`src/rtl/sram_mem_controller.sv`:
```
// sram_mem_controller
//   Bridges a 32-bit MEM-stage load/store onto a 16-bit asynchronous SRAM.
//   Each access is split into two half-word phases (LOW then HIGH), each
//   lasting WAIT_CYCLES clocks. The pipeline is frozen through ready while
//   an access is in flight.
//
//   Handshake: a request (MEM_R_EN or MEM_W_EN) is taken only in IDLE. While
//   it is in flight ready is low. ready returns high for exactly one cycle
//   (DONE), in which the access is complete and MEM_result holds load data.
//   Dropping a request mid-access does not abort it; a request present in
//   DONE is ignored and is taken in the following IDLE cycle.
//
// Ports
//   clk, rst_n          clock, asynchronous active-low reset
//   MEM_R_EN, MEM_W_EN  load / store request (read wins when both are high)
//   address, ST_val     byte address and store data
//   ready               pipeline may advance
//   MEM_result          load data, held until the next load capture
//   SRAM_ADDR           half-word address to the SRAM
//   SRAM_DQ_I/O/OE      SRAM data in, data out, output-drive enable
//   SRAM_WE_N/OE_N      SRAM write strobe and output enable (active-low)
//   fsm_state           debug view of the FSM: 0 IDLE, 1 LOW, 2 HIGH, 3 DONE
module sram_mem_controller #(
  parameter int          WAIT_CYCLES = 5,
  parameter logic [31:0] BASE_ADDR   = 32'd1024
) (
  input  logic        clk,
  input  logic        rst_n,
  input  logic        MEM_R_EN,
  input  logic        MEM_W_EN,
  input  logic [31:0] address,
  input  logic [31:0] ST_val,
  output logic        ready,
  output logic [31:0] MEM_result,
  output logic [17:0] SRAM_ADDR,
  input  logic [15:0] SRAM_DQ_I,
  output logic [15:0] SRAM_DQ_O,
  output logic        SRAM_DQ_OE,
  output logic        SRAM_WE_N,
  output logic        SRAM_OE_N,
  output logic [1:0]  fsm_state
);

  typedef enum logic [1:0] {
    IDLE = 2'd0,
    LOW  = 2'd1,
    HIGH = 2'd2,
    DONE = 2'd3
  } state_t;

  state_t      state, next_state;
  logic [3:0]  cnt;
  logic        is_read_q;
  logic [31:0] st_q;
  logic [16:0] index_q;
  logic [17:0] addr_q;
  logic        req;
  logic        terminal;
  logic [16:0] index_next;

  assign req        = MEM_R_EN | MEM_W_EN;
  assign terminal   = (cnt == 4'(WAIT_CYCLES - 1));
  // Word index; the low two byte-address bits drop out with the shift.
  assign index_next = 17'((address - BASE_ADDR) >> 2);
  assign fsm_state  = state;

  always_ff @(posedge clk or negedge rst_n) begin
    if (!rst_n) begin
      state      <= IDLE;
      cnt        <= 4'd0;
      is_read_q  <= 1'b0;
      st_q       <= 32'd0;
      index_q    <= 17'd0;
      addr_q     <= 18'd0;
      MEM_result <= 32'd0;
    end else begin
      state  <= next_state;
      // Remembers the last driven address so it holds outside LOW/HIGH.
      addr_q <= SRAM_ADDR;
      if (state == IDLE && req) begin
        is_read_q <= MEM_R_EN;
        st_q      <= ST_val;
        index_q   <= index_next;
      end
      if (state == LOW || state == HIGH) begin
        cnt <= terminal ? 4'd0 : cnt + 4'd1;
      end else begin
        cnt <= 4'd0;
      end
      // Read data is sampled at the end of the final wait cycle of a half.
      if (is_read_q && terminal) begin
        if (state == LOW)  MEM_result[15:0]  <= SRAM_DQ_I;
        if (state == HIGH) MEM_result[31:16] <= SRAM_DQ_I;
      end
    end
  end

  always_comb begin
    next_state = state;
    ready      = 1'b0;
    SRAM_ADDR  = addr_q;
    SRAM_DQ_O  = 16'd0;
    SRAM_DQ_OE = 1'b0;
    SRAM_WE_N  = 1'b1;
    SRAM_OE_N  = 1'b1;
    case (state)
      IDLE: begin
        ready = ~req;
        if (req) next_state = LOW;
      end
      LOW: begin
        SRAM_ADDR = {index_q, 1'b0};
        if (is_read_q) begin
          SRAM_OE_N = 1'b0;
        end else begin
          SRAM_DQ_OE = 1'b1;
          SRAM_DQ_O  = st_q[15:0];
          // Strobe released on the last cycle so data is held past WE rise.
          SRAM_WE_N  = terminal;
        end
        if (terminal) next_state = HIGH;
      end
      HIGH: begin
        SRAM_ADDR = {index_q, 1'b1};
        if (is_read_q) begin
          SRAM_OE_N = 1'b0;
        end else begin
          SRAM_DQ_OE = 1'b1;
          SRAM_DQ_O  = st_q[31:16];
          SRAM_WE_N  = terminal;
        end
        if (terminal) next_state = DONE;
      end
      DONE: begin
        ready      = 1'b1;
        next_state = IDLE;
      end
      default: next_state = IDLE;
    endcase
  end

endmodule

```
`config.mk`:
```
export PLATFORM = asap7
export DESIGN_NAME = sram_mem_controller
export DESIGN_NICKNAME = d
export VERILOG_FILES = /design/src/rtl/sram_mem_controller.sv
export SDC_FILE = /design/constraint.sdc
export NUM_CORES = 1
export LEC_CHECK = 0
export BUFFER_PORTS_ARGS = -buffer_cell BUFx2_ASAP7_75t_R
export CORE_MARGIN = 1.5
export CORE_UTILIZATION = 54
export CORNER = BC
export DETAILED_ROUTE_END_ITERATION = 8
export GPL_ROUTABILITY_DRIVEN = 1
export GPL_TIMING_DRIVEN = 0
export HOLD_SLACK_MARGIN = 10.0
export PLACE_DENSITY = 0.9
export SKIP_CTS_REPAIR_TIMING = 1
export SYNTH_ARGS = -nofsm -noshare
export SYNTH_HDL_FRONTEND = slang
export SYNTH_SLANG_ARGS = --single-unit
```
`constraint.sdc`:
```
# times in ps, capacitances in fF
create_clock -name clk -period 230 [get_ports clk]
set_input_delay 34.5 -clock clk [delete_from_list [all_inputs] [get_ports clk]]
set_output_delay 34.5 -clock clk [all_outputs]
set_load 3 [all_outputs]
```
==> results of run 1 <==
-- area by class of cell --
type	instances	area share
flip-flops and latches	106	0.383
inverters	40	0.0181
well taps	84	0.0234
tie cells	106	0.0442
clock buffers	13	0.0146
repair buffers	272	0.208
plain buffers	28	0.0350
clock inverters	3	0.00236
multi-input cells	276	0.271
-- worst max-delay path by stage --
stage          slack [ps]            end                      from
2_1_floorplan          44  SRAM_DQ_O[10]  fsm_state[0]$_DFFE_PN0P_
4_1_cts               -34   SRAM_ADDR[9]  fsm_state[0]$_DFFE_PN0P_
3_3_place_gp           24  SRAM_DQ_O[12]  fsm_state[0]$_DFFE_PN0P_
5_1_grt               -27   SRAM_ADDR[9]  fsm_state[0]$_DFFE_PN0P_
3_5_place_dp           22   SRAM_DQ_O[8]  fsm_state[0]$_DFFE_PN0P_
6_report              -20  SRAM_ADDR[11]  fsm_state[0]$_DFFE_PN0P_
-- synth_stat cells --
master	instances	share of area
XNOR2x1	2	0.0048
AOI21x1	22	0.035
TIEHIx1	1	0.00059
OAI22x1	16	0.032
INVx5	1	0.0014
MAJx2	1	0.0018
AND2x2	36	0.043
OR2x2	2	0.0024
OA21x2	8	0.011
INVx3	1	0.00099
OR3x1	4	0.0048
AND3x1	37	0.044
AND5x2	1	0.0040
AND4x1	2	0.0028
OR4x1	4	0.0056
BUFx6f	14	0.028
INVx1	37	0.022
NAND2x2	5	0.0099
NAND2x1	7	0.0083
NOR2x1	43	0.051
AND2x4	2	0.0040
AO21x2	69	0.096
BUFx2	7	0.0069
DFFASRHQNx1	106	0.55
OAI21x1	3	0.0048
INVx4	1	0.0012
OR5x1	1	0.0016
BUFx4f	5	0.0079
AO21x1	5	0.0059
XNOR2x2	4	0.0087
BUFx3	2	0.0024
AOI22x1	1	0.0020
-- per-stage QoR --
stage | utilization | setup WS (ps) | hold slack, ps
global placement | 0.690 | 23.7 | 40.2
floorplan | - | 43.9 | 17.6
finish | 0.796 | -19.7 | 12.6
global route | 0.796 | -27.2 | 11.9
CTS | 0.711 | -34.2 | -9.51
detailed placement | 0.697 | 22.5 | 40.6
-- kinds of logic (layout without fill, tap and decap cells) --
group / count (synthesis) / count (layout) / share of synthesized area
buffers and inverters: 68 / 356 / 0.0706
XOR/XNOR: 6 / 6 / 0.0135
other: 1 / 106 / 0.000595
flip-flops: 106 / 106 / 0.546
adder cells (fa/ha/maj): 1 / 1 / 0.00178
AO/OA/AOI/OAI: 124 / 124 / 0.186
AND/OR/NAND/NOR: 144 / 145 / 0.181
-- worst min-delay path, cell delays in order --
cell	delay [ps]
BUFx2	10
BUFx2	14
NAND2x1	10
AOI22x1	7
-- routing by layer --
layer  vias up  share of wire  GRT usage
M1        2155              -          -
M2        3278           0.30      0.194
M3         553           0.51      0.176
M4          80           0.14     0.0328
M5           0          0.049     0.0371
M6           0              0          0
M7           -              0          0
-- registers in the layout, summed over array words and instances, names as in the netlist --
register / cells
fsm_state: 2
cnt: 4
st_q: 32
addr_q: 18
index_q: 17
MEM_result: 32
is_read_q: 1
-- power by group --
| part | internal, uW | switching, uW |
|---|---|---|
| Clock | 172 | 233 |
| Sequential | 1100 | 218 |
| Combinational | 1190 | 1140 |
==> results by stage, run 1 <==
Die:
- The core footprint is 132 sq um.
- The floorplan step defined a die boundary enclosing 215 sq um.
- The number of placement rows is 42.
- The die boundary height is 14.7 um.
- The initial utilization of the core area, before any placement, comes to 0.559.
- The I/O pin total is 156.
- From left edge to right edge, the die measures 14.7 um.

Critical path:
- Among cell families on the critical path, the largest total delay comes from buffers and inverters.
- The critical path capture point type is an output port.
- The critical path runs through a total of 6 cells.
- The critical path contains buffers and inverters numbering 3 combined.
- The classification of the worst setup path is reg2out.
- The most used cell along the critical path is BUFx6f.
- Traced cell by cell, the critical path runs through BUFx6f -> XNOR2x2 -> BUFx6f -> AND2x2 -> AOI21x1 -> BUFx3.
- The cell with the largest stage delay on the worst path is DFFASRHQNx1.
- The startpoint of the worst register-to-register path is fsm_state[0]$_DFFE_PN0P_.
- Of all nets on the critical path, the largest fanout is 5.
- The required arrival time at the worst endpoint is 196 ps.
- Counting cells, the worst reg-to-reg path comes to 8.
- The setup check on the worst reg-to-reg path leaves a slack of 33 ps.
- The kind of start point of the critical path is a register.
- In this design, the stage delay of the slowest critical-path cell is 48 ps.
- The arrival time of data at the critical path endpoint is 215 ps.
- The worst register-to-register path ends at st_q[22]$_DFFE_PN0P_.

Global routing:
- The first global-routing pass estimated 2440 um of wire.
- The total overflow left after global routing is 0.
- Entering global routing, the biggest net connects 34 pins.
- The via count of the first global-routing pass came to 4,897.
- The overall fraction of global-route tracks in use is 0.0894.

Yosys:
- The number of warnings printed during yosys synthesis is 1.
- Synthesis produced 450 cells.
- The mapped netlist covers 73.6 sq um.
- The share of the yosys chip area belonging to registers is 0.546.
- After synthesis the netlist holds a flip-flop and latch count of 106.
- After synthesis, the mean cell area works out to 0.163 sq um.
- The number of different library cells used by synthesis comes to 32.

Clocking:
- The number of clock buffers inserted by TritonCTS is 9.
- Counting along the longest clock path gives a buffer depth of 2.
- The root buffer selected by CTS is BUFx4.
- The H-tree generated during clock tree synthesis spans 3 levels.
- The later pin in the worst-skew pair is clocked with a latency of 50 ps.
- The CTS sink count is 106.
- The CTS tree is built.
- The clock transition at the register clock pins on the worst setup and hold paths after CTS is 23 ps.

Power:
- Across the VDD grid, the largest voltage drop is 12,200 uV.
- The analysis attributes to cell leakage a power of 0.0548 uW.
- Dividing total power by cell area gives a power density of 38,600 mW/mm^2.
- The post-layout total power is 4050 uW.

Status:
- The final reports fail on setup timing.
- The flow ran to the end, but the final reports show violations.

Finish:
- The total area of sequential cells is 40.2 sq um.
- The final net count is 923.
- The finished layout holds 928 standard cells, fillers aside.
- The filler cell count is 501.
- 0 antenna diodes ended up in the layout.
- In the final layout, the multi-input gates occupy 28.5 sq um.
- The finished cells cover 105 sq um.
- The ratio of cells with drive above 1 in the final layout is 0.530.
- The leading cell type in the layout, fill and taps excluded is BUFx2.
- The top cell types in the final layout, fill and taps aside, are BUFx2, DFFASRHQNx1, TIEHIx1, AO21x2, BUFx3.
- The area growth from synthesis to layout is 42.5%.

Place:
- The instance count after placement with tap cells included is 782.
- The HPWL after detailed placement is 1270 um.
- The placed standard-cell area is 91.8 sq um.
- Port buffering added 140 buffers.
- The weighted congestion reported at the end of routability-driven placement is 0.583.

Timing:
- The final period utilization is 1.09.
- The final setup violation count is 35.
- Setup repair after global routing could not meet its margin everywhere.
- The worst path in the final design needs a cycle of 250 ps, including I/O delays and setup.
- The achievable frequency is 4000 MHz.
- The hold violation total from the final report came to 0.
- In this run the tightest slew margin relative to its limit is 0.814.
- The sum of negative setup slack is -460 ps.
- At the pin with the least slew margin, the transition time is 59.4 ps.
- For the final database, setup skew stands at 3.60 ps.
- The number of max-slew violations in the final report is 0.
- After layout, the worst setup slack is -19.7 ps.

Routing:
- The number of iterations in the first detailed-routing pass is 4.
- The detailed-routed wire length on M3 is 944 um.
- The routed layout has 6,066 vias.
- After the first detailed-routing iteration, the DRC count stood at 134.
- The detailed-routing wirelength on M2 is 561 um.
- After detailed routing, the average wire length per cell comes to 2.00 um.
- In this run the remaining antenna-violating nets after routing total 0.
- Wire segments on M4 add up to 256 um in the final route.
- The count of unresolved DRC violations after routing is 0.
- The final routed wirelength across all metal layers is 1850 um.
- Using the TritonRoute via totals, the vias-per-cell ratio works out to 6.54.

Worst hold path:
- The worst hold path terminates at index_q[14]$_DFFE_PN0P_.
- The worst hold path stage count is 4.
- The classification of the worst-slack hold path is in2reg.
- The worst hold path begins at address[16].

Job:
- Max-cap violations in this run came to 0.
(Power assumes the default switching activity.)
==> run 2: changes to the inputs <==
--- a/config.mk
+++ b/config.mk
@@ -7,13 +7,14 @@
 export LEC_CHECK = 0
 export BUFFER_PORTS_ARGS = -buffer_cell BUFx2_ASAP7_75t_R
 export CORE_MARGIN = 1.5
-export CORE_UTILIZATION = 54
+export CORE_UTILIZATION = 55
 export CORNER = BC
+export CTS_BUF_LIST = BUFx8_ASAP7_75t_R
 export DETAILED_ROUTE_END_ITERATION = 8
 export GPL_ROUTABILITY_DRIVEN = 1
 export GPL_TIMING_DRIVEN = 0
 export HOLD_SLACK_MARGIN = 10.0
-export PLACE_DENSITY = 0.9
+export PLACE_DENSITY = 0.91
 export SKIP_CTS_REPAIR_TIMING = 1
 export SYNTH_ARGS = -nofsm -noshare
 export SYNTH_HDL_FRONTEND = slang
==> run 2 against run 1 <==
Effect of this change:
- the flow still finishes with violations (setup timing)
- count of clock-buffer cells in the layout shrank 2
- clock skew decreased by 1.2 ps
- clock power increased by 6.2%
- design area fell by 5.1%
- maximum frequency increased by 4.6%
- global-route usage increased by 0.057 points
- worst setup slack improved by 11 ps
- first-iteration DRC count decreased by 24%
- via count fell by 8.7%
- hold slack improved by 1.4 ps
- combinational power down 4%
- largest cell class unchanged
==> results by stage, run 2 (synthesis results as in run 1) <==
Global routing:
- The via count of the first global-routing pass is 4,939 (was 4,897).
- The maximum number of pins on one net before global-route repair is 38 (was 34).
- The overall fraction of global-route tracks in use came to 0.0900 (was 0.0894).
- The global-route wire length before repair is 2440 um (about the same).
- The global route total overflow is 0 (unchanged).

Timing:
- The post-route clock skew is 2.41 ps (was 3.60 ps).
- The post-layout worst setup margin is -8.80 ps (was -19.7 ps).
- The number of max-slew violations in the final report is 0 (unchanged).
- The achievable frequency is 4190 MHz (was 4000 MHz).
- The worst-margin pin slew is 116 ps (was 59.4 ps).
- The relative max-transition margin came to 0.636 (was 0.814).
- The hold violation total from the final report was 0 (unchanged).
- The final setup violation count was 23 (was 35).
- Setup repair after global routing missed its margin: true (unchanged).
- The final period utilization came to 1.04 (was 1.09).
- The clock period minus final worst setup slack came to 239 ps (was 250 ps).

Critical path:
- The slack of the worst reg-to-reg path is 37 ps (was 33 ps).
- The required arrival time at the worst endpoint is 196 ps (about the same).
- The startpoint of the most critical setup path is fsm_state[0]$_DFFE_PN0P_ (unchanged).
- The kind of start point of the critical path is a register (unchanged).
- The arrival time of data at the critical path endpoint is 204 ps (was 215 ps).
- The classification of the worst setup path is reg2out (unchanged).
- The maximum fanout along the worst path was 6 (was 5).
- The startpoint of the worst register-to-register path is fsm_state[0]$_DFFE_PN0P_ (unchanged).
- The critical path capture point type is an output port (unchanged).

Place:
- The count of input and output buffers is 140 (unchanged).
- The weighted congestion reported at the end of routability-driven placement is 0.575 (was 0.583).
- The instance count after placement with tap cells included was 781 (was 782).
- The HPWL after detailed placement came to 1250 um (was 1270 um).

Finish:
- The synthesis-to-finish area growth was 35.2% (was 42.5%).
- The final net count is 855 (was 923).
- The non-filler instance count after layout is 857 (was 928).
- Biggest registers after layout: MEM_result (32), st_q (32), addr_q (18) (unchanged).
- Top library cells by usage in the layout, fill and taps aside: BUFx2, DFFASRHQNx1, TIEHIx1, AO21x2, NOR2x1 (was BUFx2, DFFASRHQNx1, TIEHIx1, AO21x2, BUFx3).
- The antenna diode count is 0 (unchanged).
- The ratio of cells with drive above 1 in the final layout came to 0.485 (was 0.530).
- The leading cell type in the layout, fill and taps excluded is BUFx2 (unchanged).
- The filler cell count is 551 (was 501).

Die:
- The die width came to 14.6 um (was 14.7 um).
- The die outline area is 212 sq um (was 215 sq um).
- The number of placement rows is 42 (unchanged).
- The initial core utilization is 0.564 (was 0.559).
- The core footprint is 130 sq um (was 132 sq um).
- The die boundary height came to 14.6 um (was 14.7 um).
- The I/O pin total is 156 (unchanged).

Power:
- The sequential share of power is 0.330 (was 0.325).
- The fraction of power consumed by combinational cells is 0.562 (was 0.575).
- The maximum ir drop on the vdd rail is 12,500 uV (was 12,200 uV).
- The proportion of power drawn by the clock network is 0.108 (was 0.100).
- The cell-internal power is 2460 uW (about the same).
- The net switching share of the total power came to 0.383 (was 0.393).
- The post-layout total power is 3990 uW (was 4050 uW).
- The power per cell area is 40,100 mW/mm^2 (was 38,600 mW/mm^2).
- The leakage dissipation is 0.0511 uW (was 0.0548 uW).
- The switching component of the power came to 1530 uW (was 1590 uW).

Status:
- Status: finished, violations left (unchanged).
- Violated checks: setup timing (unchanged).

Routing:
- The count of unresolved DRC violations after routing is 0 (unchanged).
- The via total after detailed routing came to 5,536 (was 6,066).
- The detailed-routed wire length on M3 is 825 um (was 944 um).
- The final routed wirelength across all metal layers is 1680 um (was 1850 um).
- The highest layer used for signal routing was M5 (unchanged).
- The number of iterations in the first detailed-routing pass was 4 (unchanged).
- The residual antenna-violating net count after detailed routing was 0 (unchanged).
- The wire length on M4 is 228 um (was 256 um).
- The detailed-routing wirelength on M2 is 545 um (was 561 um).
- The violation count after the first detailed-route iteration is 102 (was 134).
- The post-detailed-route wirelength per cell came to 1.96 um (was 2.00 um).
- The post-detailed-route via-to-cell ratio was 6.46 (was 6.54).

Clocking:
- The maximum level of the CTS H-tree is 3 (unchanged).
- The CTS sink count is 106 (unchanged).
- The clock latency of the later-clocked register in the worst-skew pair is 41 ps (was 50 ps).
- The number of buffers between clock root and the deepest sink is 2 (unchanged).
- The root buffer selected by CTS is BUFx8 (was BUFx4).
- The clock transition at the register clock pins on the worst setup and hold paths after CTS is 14 ps (was 23 ps).
- The CTS tree is built (unchanged).
- The number of clock buffers inserted by TritonCTS is 9 (unchanged).

Worst hold path:
- The classification of the worst-slack hold path is in2async (was in2reg).

Job:
- The count of maximum capacitance violations is 0 (unchanged).
## run 2: changes by cell type in the layout (fill, tap and decap cells not counted), moves of 2 or more
cell,before,now
INVx1,37,39
AND2x4,6,4
BUFx3,52,40
BUFx4,9,0
BUFx2,217,162
AND2x2,32,34
BUFx8,0,11
BUFx12,2,0
## run 2: final timing paths
kind / to / cells after the start
setup / recovery: SRAM_ADDR[4] / 6
setup reg to reg: st_q[23]$_DFFE_PN0P_ / 8
min in group clk: MEM_result[7]$_DFFE_PN0P_ / 3
max in group asynchronous: st_q[28]$_DFFE_PN0P_ / 3
hold reg to reg: addr_q[3]$_DFF_PN0_ / 1
hold / removal: MEM_result[9]$_DFFE_PN0P_ / 1
## run 2: power groups by stage
stage	logic [uW]	registers [uW]	clock network, uW
after global routing	2330	1330	451
final	2240	1320	430
after global placement	1950	1320	0
after floorplan	1520	1300	0
after detailed placement	1980	1330	0
after CTS	1990	1310	433
## run 2: metrics by stage
| step | cell area, sq um | utilization | TNS (ps) | worst slack, ps | hold WS, ps |
|---|---|---|---|---|---|
| floorplan | 78.1 | - | 0 | 43.9 | 17.6 |
| global placement | 90.8 | 0.696 | 0 | 23.8 | 39.9 |
| detailed placement | 91.4 | 0.701 | 0 | 21.4 | 41.2 |
| CTS | 93.5 | 0.717 | -584 | -25.7 | 5.45 |
| global route | 99.5 | 0.763 | -312 | -15.4 | 12.9 |
| finish | 99.5 | 0.763 | -128 | -8.80 | 14.0 |
## run 2: worst max-delay path, cell delays in order (launching register included)
cell         delay [ps]
DFFASRHQNx1          46
BUFx6f               18
XNOR2x2              34
BUFx6f               19
AND2x2               15
AOI21x1              11
BUFx3                17
## run 2: final cells by class
cell class | instances | area [sq um] | area share
repair buffers | 205 | 16.4 | 0.165
clock buffers | 11 | 1.92 | 0.0193
multi-input cells | 275 | 28.3 | 0.284
plain buffers | 28 | 3.62 | 0.0363
inverters | 40 | 1.88 | 0.0189
clock inverters | 2 | 0.0875 | 0.000879
well taps | 84 | 2.45 | 0.0246
tie cells | 106 | 4.64 | 0.0466
flip-flops and latches | 106 | 40.2 | 0.404
## run 2: per-layer routing
layer,vias up,global-route usage
M6,0,0
M3,482,0.182
M4,79,0.0292
M5,0,0.0343
M1,2015,-
M2,2960,0.196
M7,-,0
==> run 3: changes to the inputs <==
--- a/config.mk
+++ b/config.mk
@@ -15,6 +15,7 @@
 export GPL_TIMING_DRIVEN = 0
 export HOLD_SLACK_MARGIN = 10.0
 export PLACE_DENSITY = 0.91
+export RECOVER_POWER = 25
 export SKIP_CTS_REPAIR_TIMING = 1
 export SYNTH_ARGS = -nofsm -noshare
 export SYNTH_HDL_FRONTEND = slang
==> run 3 against run 2 <==
Effect of this change:
- the run still ends with setup timing unresolved
- clock skew shrank 0.20 ps
- combinational power is essentially flat
- clock power is essentially flat
- register-to-register slack is essentially flat
- final cell count is the same
- largest power group unchanged
- design area shrank 0.25%
- die area is the same
- power is essentially flat
- count of clock-buffer cells in the layout is the same
- largest cell class unchanged
- critical endpoint unchanged
- sequential power is essentially flat
==> results by stage, run 3 (synthesis results as in run 1) <==
Status:
- Status: finished, violations left (unchanged).
- Violated checks: setup timing (unchanged).

Clocking:
- The root buffer selected by CTS is BUFx8 (unchanged).
- The clock transition at the register clock pins on the worst setup and hold paths after CTS is 13 ps (was 14 ps).
- The number of clock buffers inserted by TritonCTS is 9 (unchanged).
- The CTS tree is built (unchanged).
- The maximum level of the CTS H-tree came to 3 (unchanged).
- The clock latency of the later-clocked register in the worst-skew pair is 41 ps (about the same).
- The number of buffers between clock root and the deepest sink was 2 (unchanged).
- The CTS sink count is 106 (unchanged).

Job:
- The count of maximum capacitance violations is 0 (unchanged).

Die:
- The initial core utilization was 0.564 (unchanged).
- The number of placement rows was 42 (unchanged).
- The core footprint is 130 sq um (unchanged).
- The die width was 14.6 um (unchanged).
- The die outline area is 212 sq um (unchanged).
- The I/O pin total came to 156 (unchanged).
- The die boundary height was 14.6 um (unchanged).

Critical path:
- The kind of start point of the critical path is a register (unchanged).
- The slack of the worst reg-to-reg path came to 37 ps (about the same).
- The reg-to-reg critical path endpoint is st_q[23]$_DFFE_PN0P_ (unchanged).
- The critical path capture point type was an output port (unchanged).
- The maximum fanout along the worst path is 6 (unchanged).
- The worst reg-to-reg path cell count was 8 (unchanged).
- The startpoint of the worst register-to-register path was fsm_state[0]$_DFFE_PN0P_ (unchanged).
- The classification of the worst setup path is reg2out (unchanged).
- Series of cell instances along the critical path: BUFx6f -> XNOR2x2 -> BUFx6f -> AND2x2 -> AOI21x1 -> BUFx3 (unchanged).
- The most used cell along the critical path is BUFx6f (unchanged).
- The cell with the largest stage delay on the worst path is DFFASRHQNx1 (unchanged).
- The stage delay of the slowest cell on the critical path is 46 ps (about the same).
- The arrival time of data at the critical path endpoint is 204 ps (about the same).
- The required arrival time at the worst endpoint is 196 ps (about the same).

Finish:
- The synthesis-to-finish area growth is 34.9% (was 35.2%).
- The area of all placed cells without fillers was 99.2 sq um (was 99.5 sq um).
- The area of combinational cells with multiple inputs came to 28.3 sq um (unchanged).
- The leading cell type in the layout, fill and taps excluded was BUFx2 (unchanged).
- The ratio of cells with drive above 1 in the final layout came to 0.485 (unchanged).
- Biggest registers after layout: MEM_result (32), st_q (32), addr_q (18) (unchanged).
- The final net count is 855 (unchanged).
- The filler cell count was 554 (was 551).
- The total area of sequential cells is 40.2 sq um (unchanged).
- Top library cells by usage in the layout, fill and taps aside: BUFx2, DFFASRHQNx1, TIEHIx1, AO21x2, NOR2x1 (unchanged).
- The antenna diode count was 0 (unchanged).

Place:
- The placed standard-cell area is 91.4 sq um (unchanged).
- The HPWL after detailed placement is 1250 um (unchanged).
- The weighted congestion reported at the end of routability-driven placement is 0.575 (unchanged).
- The count of input and output buffers was 140 (unchanged).

Timing:
- The final setup violation count is 23 (unchanged).
- Setup repair after global routing missed its margin: true (unchanged).
- The post-layout worst setup margin is -8.56 ps (was -8.80 ps).
- The clock period minus final worst setup slack was 239 ps (about the same).
- The hold slack is 11.8 ps (was 14.0 ps).
- The worst-margin pin slew is 138 ps (was 116 ps).
- The post-route clock skew is 2.22 ps (was 2.41 ps).
- The achievable frequency was 4190 MHz (about the same).
- The relative max-transition margin is 0.568 (was 0.636).
- The number of max-slew violations in the final report is 0 (unchanged).
- The final period utilization is 1.04 (about the same).
- The hold violation total from the final report is 0 (unchanged).

Global routing:
- The global-route wire length before repair is 2440 um (unchanged).
- The global route total overflow is 0 (unchanged).
- The via count of the first global-routing pass is 4,939 (unchanged).
- The overall fraction of global-route tracks in use is 0.0900 (unchanged).
- The maximum number of pins on one net before global-route repair is 38 (unchanged).

Routing:
- The post-detailed-route wirelength per cell is 1.96 um (about the same).
- The violation count after the first detailed-route iteration came to 120 (was 102).
- The count of unresolved DRC violations after routing is 0 (unchanged).
- The final routed wirelength across all metal layers is 1680 um (about the same).
- The residual antenna-violating net count after detailed routing was 0 (unchanged).
- The via total after detailed routing is 5,545 (was 5,536).
- The post-detailed-route via-to-cell ratio is 6.47 (was 6.46).
- The number of iterations in the first detailed-routing pass is 4 (unchanged).

Power:
- The leakage dissipation was 0.0508 uW (was 0.0511 uW).
- The maximum ir drop on the vdd rail came to 12,500 uV (about the same).
- The power per cell area is 40,200 mW/mm^2 (was 40,100 mW/mm^2).

Worst hold path:
- The classification of the worst-slack hold path is in2async (unchanged).
## run 3: changes by cell type in the layout (fill, tap and decap cells not counted)
cell / previous run / this run
BUFx16f: 2 / 1
BUFx2: 162 / 163
## run 3: area by class of cell
cell class | instances | area share
tie cells | 106 | 0.0467
repair buffers | 205 | 0.163
plain buffers | 28 | 0.0364
well taps | 84 | 0.0247
flip-flops and latches | 106 | 0.405
multi-input cells | 275 | 0.285
clock inverters | 2 | 0.000882
inverters | 40 | 0.0190
clock buffers | 11 | 0.0194
## run 3: how the worst max path moves through the flow
stage	cells after the start	endpoint	slack (ps)	from
floorplan	6	SRAM_DQ_O[10]	44	fsm_state[0]$_DFFE_PN0P_
global placement	7	SRAM_DQ_O[14]	24	fsm_state[0]$_DFFE_PN0P_
detailed placement	7	SRAM_DQ_O[13]	21	fsm_state[0]$_DFFE_PN0P_
CTS	7	SRAM_DQ_O[14]	-26	fsm_state[0]$_DFFE_PN0P_
global route	6	SRAM_ADDR[4]	-15	fsm_state[0]$_DFFE_PN0P_
finish	6	SRAM_ADDR[4]	-9	fsm_state[0]$_DFFE_PN0P_
## run 3: metrics by stage
step / worst slack [ps] / setup TNS (ps) / util / total power [uW] / std cells
final: -8.56 / -128 / 0.761 / 3990 / 857
after detailed placement: 21.4 / 0 / 0.701 / 3310 / 781
after global placement: 23.8 / 0 / 0.696 / 3270 / 779
after global routing: -15.4 / -312 / 0.761 / 4110 / 857
after floorplan: 43.9 / 0 / - / 2820 / 555
after CTS: -25.7 / -584 / 0.717 / 3730 / 794
## run 3: layer usage
layer,share of wire,vias to the layer above,routed length [um],GRT usage
M1,-,2015,-,-
M2,0.33,2981,554,0.196
M3,0.49,475,831,0.182
M4,0.13,74,217,0.0292
M5,0.045,0,76,0.0343
M6,0,0,0,0
M7,0,-,0,0
## run 3: report_power, final
| group | internal [uW] | total (uW) | switching (uW) |
|---|---|---|---|
| sequential | 1100 | 1320 | 215 |
| clock | 218 | 428 | 210 |
| combinational | 1140 | 2240 | 1110 |
| total | 2460 | 3990 | 1530 |
## run 3: worst max-delay path, delay by kind of cell, from the launching register on
kind                   cells  cell delay (ps)
buffers and inverters      3               54
XOR/XNOR                   1               34
AO/OA/AOI/OAI              1               11
AND/OR/NAND/NOR            1               15
flip-flops                 1               46
